File: src/rtl/host_uart_command_enc.sv
// Host command encoder: turns a start request into a byte frame for a UART
// transmitter. The frame is latched whole into a shift buffer on start and
// handed out one byte per valid/ready handshake, byte 0 first.
module host_uart_command_enc (
  input  logic         clk,
  input  logic         reset,
  input  logic         start,
  input  logic [15:0]  cmd_select,
  input  logic [255:0] input_data,
  output logic [7:0]   tx_byte,
  output logic         tx_valid,
  input  logic         tx_ready,
  output logic         done,
  output logic         error
);

  localparam logic [15:0] CMD_ENCRYPT_OFF = 16'h0001;
  localparam logic [15:0] CMD_ENCRYPT_ON  = 16'h0002;
  localparam logic [15:0] CMD_READ_YAW    = 16'h0003;

  // Six 0xFF bytes shared by both encrypt frames.
  localparam logic [47:0] BROADCAST_ADDR  = 48'hFFFF_FFFF_FFFF;

  typedef enum logic {
    IDLE,
    SEND
  } state_t;

  state_t      state;
  state_t      state_next;
  logic [71:0] buffer;
  logic [71:0] buffer_next;
  logic [3:0]  count;
  logic [3:0]  count_next;
  logic        error_next;

  logic        legal_cmd;
  logic [71:0] frame;
  logic [3:0]  frame_len;

  // Only the low 48 payload bits carry a target; the rest is intentionally dropped.
  logic        unused_payload;
  assign unused_payload = ^input_data[255:48];

  // Decode cmd_select into a frame image (byte 0 in the low byte) and its length.
  always_comb begin
    legal_cmd = 1'b1;
    frame     = '0;
    frame_len = '0;
    case (cmd_select)
      CMD_ENCRYPT_OFF: begin
        frame     = {8'h00, 8'h01, BROADCAST_ADDR, 8'h01};
        frame_len = 4'd9;
      end
      CMD_ENCRYPT_ON: begin
        frame     = {8'h01, 8'h01, BROADCAST_ADDR, 8'h01};
        frame_len = 4'd9;
      end
      CMD_READ_YAW: begin
        frame     = {16'h0000, input_data[47:0], 8'h03};
        frame_len = 4'd7;
      end
      default: begin
        legal_cmd = 1'b0;
      end
    endcase
  end

  // Next-state logic: accept starts only in IDLE, shift one byte per handshake in SEND.
  always_comb begin
    state_next  = state;
    buffer_next = buffer;
    count_next  = count;
    error_next  = error;
    case (state)
      IDLE: begin
        if (start) begin
          if (legal_cmd) begin
            buffer_next = frame;
            count_next  = frame_len;
            error_next  = 1'b0;
            state_next  = SEND;
          end else begin
            error_next  = 1'b1;
          end
        end
      end
      SEND: begin
        if (tx_ready) begin
          buffer_next = {8'h00, buffer[71:8]};
          count_next  = count - 4'd1;
          if (count == 4'd1) begin
            state_next = IDLE;
          end
        end
      end
      default: begin
        state_next = IDLE;
      end
    endcase
  end

  // State, buffer, count and error registers with asynchronous active-low reset.
  always_ff @(posedge clk or negedge reset) begin
    if (!reset) begin
      state  <= IDLE;
      buffer <= '0;
      count  <= '0;
      error  <= 1'b0;
    end else begin
      state  <= state_next;
      buffer <= buffer_next;
      count  <= count_next;
      error  <= error_next;
    end
  end

  // Outputs follow the state directly, so a reset drops tx_valid without a clock edge.
  assign tx_valid = (state == SEND);
  assign done     = (state == IDLE);
  assign tx_byte  = tx_valid ? buffer[7:0] : 8'h00;

endmodule

File: config.mk
export PLATFORM = ihp-sg13g2
export DESIGN_NAME = host_uart_command_enc
export DESIGN_NICKNAME = d
export VERILOG_FILES = /design/src/rtl/host_uart_command_enc.sv
export SDC_FILE = /design/constraint.sdc
export NUM_CORES = 1
export LEC_CHECK = 0
export BUFFER_PORTS_ARGS = -buffer_cell sg13g2_buf_2
export CORE_MARGIN = 20
export CORE_UTILIZATION = 38
export CTS_CLUSTER_SIZE = 4
export DETAILED_ROUTE_END_ITERATION = 12
export PLACE_DENSITY_LB_ADDON = 0.12
export SLEW_MARGIN = 20
export SYNTH_ARGS = -nofsm -noshare
export SYNTH_HDL_FRONTEND = slang
export SYNTH_SLANG_ARGS = --single-unit
File: constraint.sdc
create_clock -name clk -period 1.4 [get_ports clk]
set_clock_uncertainty 0.2 [all_clocks]
set_input_delay 0 -clock clk [delete_from_list [all_inputs] [get_ports clk]]
set_output_delay 0 -clock clk [all_outputs]
set_load 0.005 [all_outputs]
==> metrics.cfg, run 1 <==
[clocking]
cts_tree=built
root_buffer=buf_4
clockBufferDepth=2
clkSlewWorstSetupHoldPaths_ps=30
insertion_delay_ps=330
cts.sinks=64
cts_max_level=4
numCtsBuffers=17
cts_hold_buf=60

[logic_synthesis]
yosysWarnings=1
synthTopCellsByCount=dfrbpq_1, nor2_1, a221oi_1
synth-seq-area-share=0.5260
synth_nets=600
synth_cell_type_count=28
synth_top_area_cell=dfrbpq_1
ys_seq_elements=64
postSynthCellCount=324
syn_area_um2=5960
yosys-top-cells-area=dfrbpq_1, a221oi_1, a21oi_2
synthFlopType=dfrbpq_1
yosysMostFrequentCell=dfrbpq_1
synth_top_area_share=0.5260
syn_avg_cell_area_um2=18.40

[finish]
fillers=763
area_growth_pct=55.65
multi_input_area_um2=2462
nNetsFinal=808
seq_area_um2=3137
layout-drive-gt1-share=0.4018
diodes=0
fin_util=0.6145
fin_area_um2=9277

[timing]
hold_viol=12
hold_ws_ps=-136.1
drv_fanout=1
fin_setup_tns_ps=-0.4551
slew_headroom=0.9124
finalCritPeriodShare=1.000
fmax_mhz=714.1
drv_slew=0
tightest_slew_ps=219.8
rsz0062_at_grt=true
min_period_ps=1400
setup_violations=1
setup_slack_ps=-0.4551

[worst_hold_path]
min_path_type=in2reg
hold_path_end=buffer[64]$_DFFE_PN0P_
hold-path-cell-count=6
min_from=cmd_select[5]

[critical_path]
cp_slowest_cell=dfrbpq_2
reg2reg_slack_ps=-0.5
worstPathArrival_ps=1410
rr_startpoint=tx_valid$_DFF_PN0_
crit_path_end_kind=flip-flop
reg2reg_to=buffer[12]$_DFFE_PN0P_
cp.required_ps=1410
cp_max_fo=8
path_common_cell=buf_4
max_stage_delay_ps=190
crit_chain=nor4_2, nand4_1, buf_4, nor3_2, buf_4, buf_8, a221oi_1, a21oi_2
r2r_cells=8
crit_type=reg2reg
cp-start-kind=flip-flop

[outcome]
status=finished, violations left
violations=hold timing, fanout limit, setup timing

[pwr]
peakVddDrop_uv=7700
p_per_area_nw_per_um2=460.2
p_leak_nw=459.8

[placed_design]
place_area_um2=7138
hpwl_um=9974
portBuffers=78
pre_cts_ws_ps=-30.70
gp_congestion=0.5461

[routing]
wirelength_um=13660
antenna_left=0
drtPass1Iterations=4
drc=0
vias_per_cell=5.712
wl_per_cell_um=25.07
drt_iter0_markers=177
via_count=3113

[global_routing]
busiest_layer=Metal2
grt_overflow=0
use_metal4=0
grt_pass1_wl_um=21270
metal3_usage=0.1138
antenna_found_initial=0
grt_use_total=0.06990
grt_pass1_vias=3398
grt_max_degree=17
metal2_usage=0.1721

[floorplan]
fp.dieH_um=165.2
initial_core_util=0.3948
io_pins=287
die_x_um=165.2
coreArea_um2=15100
placementRows=32
well_tap_count=0
dieArea_um2=27300

[flow_run]
maxCapViolCount=0

[where the power goes]
group / total, mW / switching [mW] / internal, mW
clock network: 1.53 / 0.545 / 0.980
registers: 2.50 / 0.0137 / 2.48
logic: 0.249 / 0.0852 / 0.164
total: 4.27 / 0.644 / 3.63
[logic make-up after synthesis]
kind of cell / Yosys count / share of synthesized area
DFF: 64 / 0.5260
xor gates and xnor gates: 1 / 0.002435
buffers and inverters: 43 / 0.07793
and+or+nand+nor: 99 / 0.1422
AOI/OAI and AO/OA: 117 / 0.2514
[cells in the final DEF (no fill, tap or decap), types with 2 or more instances in the layout]
cell / count
buf_2: 95
dfrbpq_1: 63
dlygate4sd3_1: 60
buf_1: 45
a221oi_1: 41
a21oi_2: 40
buf_8: 35
nor2_1: 28
o21ai_1: 26
nor2_2: 23
nand2_1: 15
buf_16: 12
inv_1: 11
nand3_1: 10
a21oi_1: 7
buf_4: 5
and2_1: 3
nor3_1: 3
nand4_1: 3
nor4_2: 2
a22oi_1: 2
or4_1: 2
[layer usage]
layer | vias up | wire length (um) | part of all wire
Metal1 | 1676 | - | -
Metal2 | 1404 | 7416 | 0.54
Metal3 | 33 | 6108 | 0.45
Metal4 | 0 | 136 | 0.010
Metal5 | - | 0 | 0
[state kept, by name (all words and copies together), names as in the netlist]
register  flops
buffer       58
tx_valid      1
error         1
count         4
[metrics by stage]
step,total power [mW],std cells
floorplan,2.550,324
global placement,2.661,442
detailed placement,2.662,442
CTS,4.290,545
global route,4.402,545
finish,4.270,545
[critical path, delay by kind of cell (launching register included)]
family / cells / cell delay [ps]
AOI/OAI and AO/OA: 2 / 160
buffers and inverters: 3 / 370
DFF: 1 / 190
and+or+nand+nor: 3 / 370
[layout make-up]
class | count | share of cell area
Multi-Input combinational cell | 217 | 0.2654
Inverter | 12 | 0.007236
Timing Repair Buffer | 220 | 0.3352
Sequential cell | 64 | 0.3382
Clock buffer | 32 | 0.05398
[worst max-delay path by stage]
stage | startpoint | endpoint | slack (ps) | depth (start not counted)
2_1_floorplan | tx_valid$_DFF_PN0_ | buffer[40]$_DFFE_PN0P_ | -40 | 6
3_3_place_gp | tx_valid$_DFF_PN0_ | buffer[12]$_DFFE_PN0P_ | -10 | 8
3_5_place_dp | tx_valid$_DFF_PN0_ | buffer[44]$_DFFE_PN0P_ | -30 | 8
4_1_cts | tx_valid$_DFF_PN0_ | buffer[19]$_DFFE_PN0P_ | -20 | 9
5_1_grt | tx_valid$_DFF_PN0_ | buffer[18]$_DFFE_PN0P_ | -110 | 8
6_report | tx_valid$_DFF_PN0_ | buffer[12]$_DFFE_PN0P_ | -0.5 | 8
[what timing repair did]
item / in CTS / in global routing
resized for setup: 35 / 44
endpoints found under the setup margin: 50 / 71
endpoints found under the hold margin: 73 / 8
pin swaps: 4 / 15
setup buffers: 11 / 1
No activity file was read; power rests on OpenSTA's default activity.
==> run 2: changes to the inputs <==
- SKIP_LAST_GASP: default -> 1
==> run 2 against run 1 <==
Compared with the run above: the run still ends with hold timing, fanout limit, setup timing unresolved; clock power hardly changed; sequential share of layout area is 0.13 points higher; setup slack worse by 3.5 ps; routed wire length is 0.43% lower; design area is 0.37% lower; power hardly changed; core utilization is 0.23 points lower; global-route usage hardly changed; count of clock-buffer cells in the layout stayed put; non-clock buffer count stayed put.
==> metrics.cfg, run 2 (synthesized netlist as in run 1, its figures left out) <==
[global_routing]
antenna_found_initial=0
grt_overflow=0
grt_max_degree=17
grt_pass1_wl_um=21260
grt_pass1_vias=3399
grt_use_total=0.06975

[timing]
fin_setup_tns_ps=-8.400
drv_fanout=1
setup_violations=4
tightest_slew_ps=215.6
setup_slack_ps=-3.982
fmax_mhz=712.3
rsz0062_at_grt=true
hold_viol=12
drv_slew=0
finalCritPeriodShare=1.003
min_period_ps=1404
slew_headroom=0.9140
hold_ws_ps=-132.7

[routing]
route.metal3.wl_um=6089
drtPass1Iterations=4
drt_iter0_markers=184
wl_metal4_um=93
wl_per_cell_um=24.96
dr.max_layer_used=Metal5
antenna_left=0
wirelength_um=13600
drc=0
vias_per_cell=5.727
via_count=3121
wl_metal2_um=7410

[critical_path]
crit_buf_inv=3
path_delay_family=simple AND/OR/NAND/NOR gates
path_common_cell=buf_8
cp.required_ps=1410
cp_slowest_cell=dfrbpq_2
max_stage_delay_ps=190
crit_type=reg2reg
worstPathArrival_ps=1410
crit_path_end_kind=flip-flop
cp-start-kind=flip-flop
cp_max_fo=8
crit_chain=nor4_2, nand4_1, buf_4, nor3_2, buf_8, buf_8, a221oi_1, a21oi_2

[finish]
instances_no_fill=545
top_regs=buffer: 58 flops, count: 4 flops
largest_reg_flops=58
final_cell_mix=buf_2, dfrbpq_1, dlygate4sd3_1
regMostFlops=buffer
layout-drive-gt1-share=0.4000
mostFrequentLayoutCell=buf_2
area_growth_pct=55.07
fin_util=0.6123
nNetsFinal=808
diodes=0

[floorplan]
well_tap_count=0
placementRows=32
initial_core_util=0.3948
fp.dieH_um=165.2
dieArea_um2=27300
die_x_um=165.2
coreArea_um2=15100
io_pins=287

[clocking]
insertion_delay_ps=330
cts_hold_buf=60
numCtsBuffers=17
cts_max_level=4
root_buffer=buf_4
cts_tree=built
clockBufferDepth=2
cts.sinks=64
clkSlewWorstSetupHoldPaths_ps=30

[worst_hold_path]
min_path_type=in2reg

[placed_design]
pre_cts_ws_ps=-30.70
dp_cells=442
hpwl_um=9974
gp_congestion=0.5461
portBuffers=78

[outcome]
violations=hold timing, fanout limit, setup timing
status=finished, violations left

[pwr]
peakVddDrop_uv=7611
p_leak_nw=460.1
p_per_area_nw_per_um2=462.1

[flow_run]
maxCapViolCount=0

[run 2: per-layer routing]
metal	up-vias	global-route usage
Metal5	-	0
Metal4	4	0
Metal2	1414	0.1716
Metal3	26	0.1137
Metal1	1677	-
[run 2: area by class of cell]
class | count | area, um2
multi-input combinational | 217 | 2464
clock buffer | 32 | 500.8
sequential | 64 | 3137
fill | 771 | 5853
inverter | 12 | 67.13
timing repair buffer | 220 | 3074
[run 2: path summary, 6_finish.rpt]
path / startpoint / end / slack, ps / cells after the start
setup / recovery: tx_valid$_DFF_PN0_ / buffer[21]$_DFFE_PN0P_ / -4 / 8
hold / removal: cmd_select[5] / buffer[64]$_DFFE_PN0P_ / -130 / 6
setup reg to reg: tx_valid$_DFF_PN0_ / buffer[21]$_DFFE_PN0P_ / -4 / 8
hold reg to reg: buffer[1]$_DFFE_PN0P_ / buffer[1]$_DFFE_PN0P_ / 90 / 2
max in group asynchronous: reset / buffer[2]$_DFFE_PN0P_ / 480 / 4
min in group asynchronous: reset / buffer[36]$_DFFE_PN0P_ / 70 / 2
[run 2: metrics by stage]
step | cell area (um2) | power, mW
final | 9243 | 4.271
after global routing | 9243 | 4.400
after CTS | 8936 | 4.289
after detailed placement | 7138 | 2.662
after global placement | 7138 | 2.661
after floorplan | 5962 | 2.550
[run 2: repair_timing]
| action | in CTS | in global routing |
|---|---|---|
| endpoints found under the setup margin | 50 | 71 |
| setup buffers | 11 | 1 |
| endpoints found under the hold margin | 73 | 9 |
| gates resized for setup | 31 | 47 |
| cloned | 0 | 0 |
| pin swaps | 4 | 12 |
[run 2: tightest hold or removal path, cell delays in order]
cell and delay, ps:
buf_2 60, nor4_2 40, nand4_1 40, buf_4 100, nor4_1 50, a21o_1 80
[run 2: report_power, final]
| group | switching (mW) | internal (mW) | total, mW |
|---|---|---|---|
| logic | 0.0846 | 0.164 | 0.249 |
| registers | 0.0136 | 2.48 | 2.50 |
| clock network | 0.548 | 0.979 | 1.53 |
| total | 0.646 | 3.62 | 4.27 |
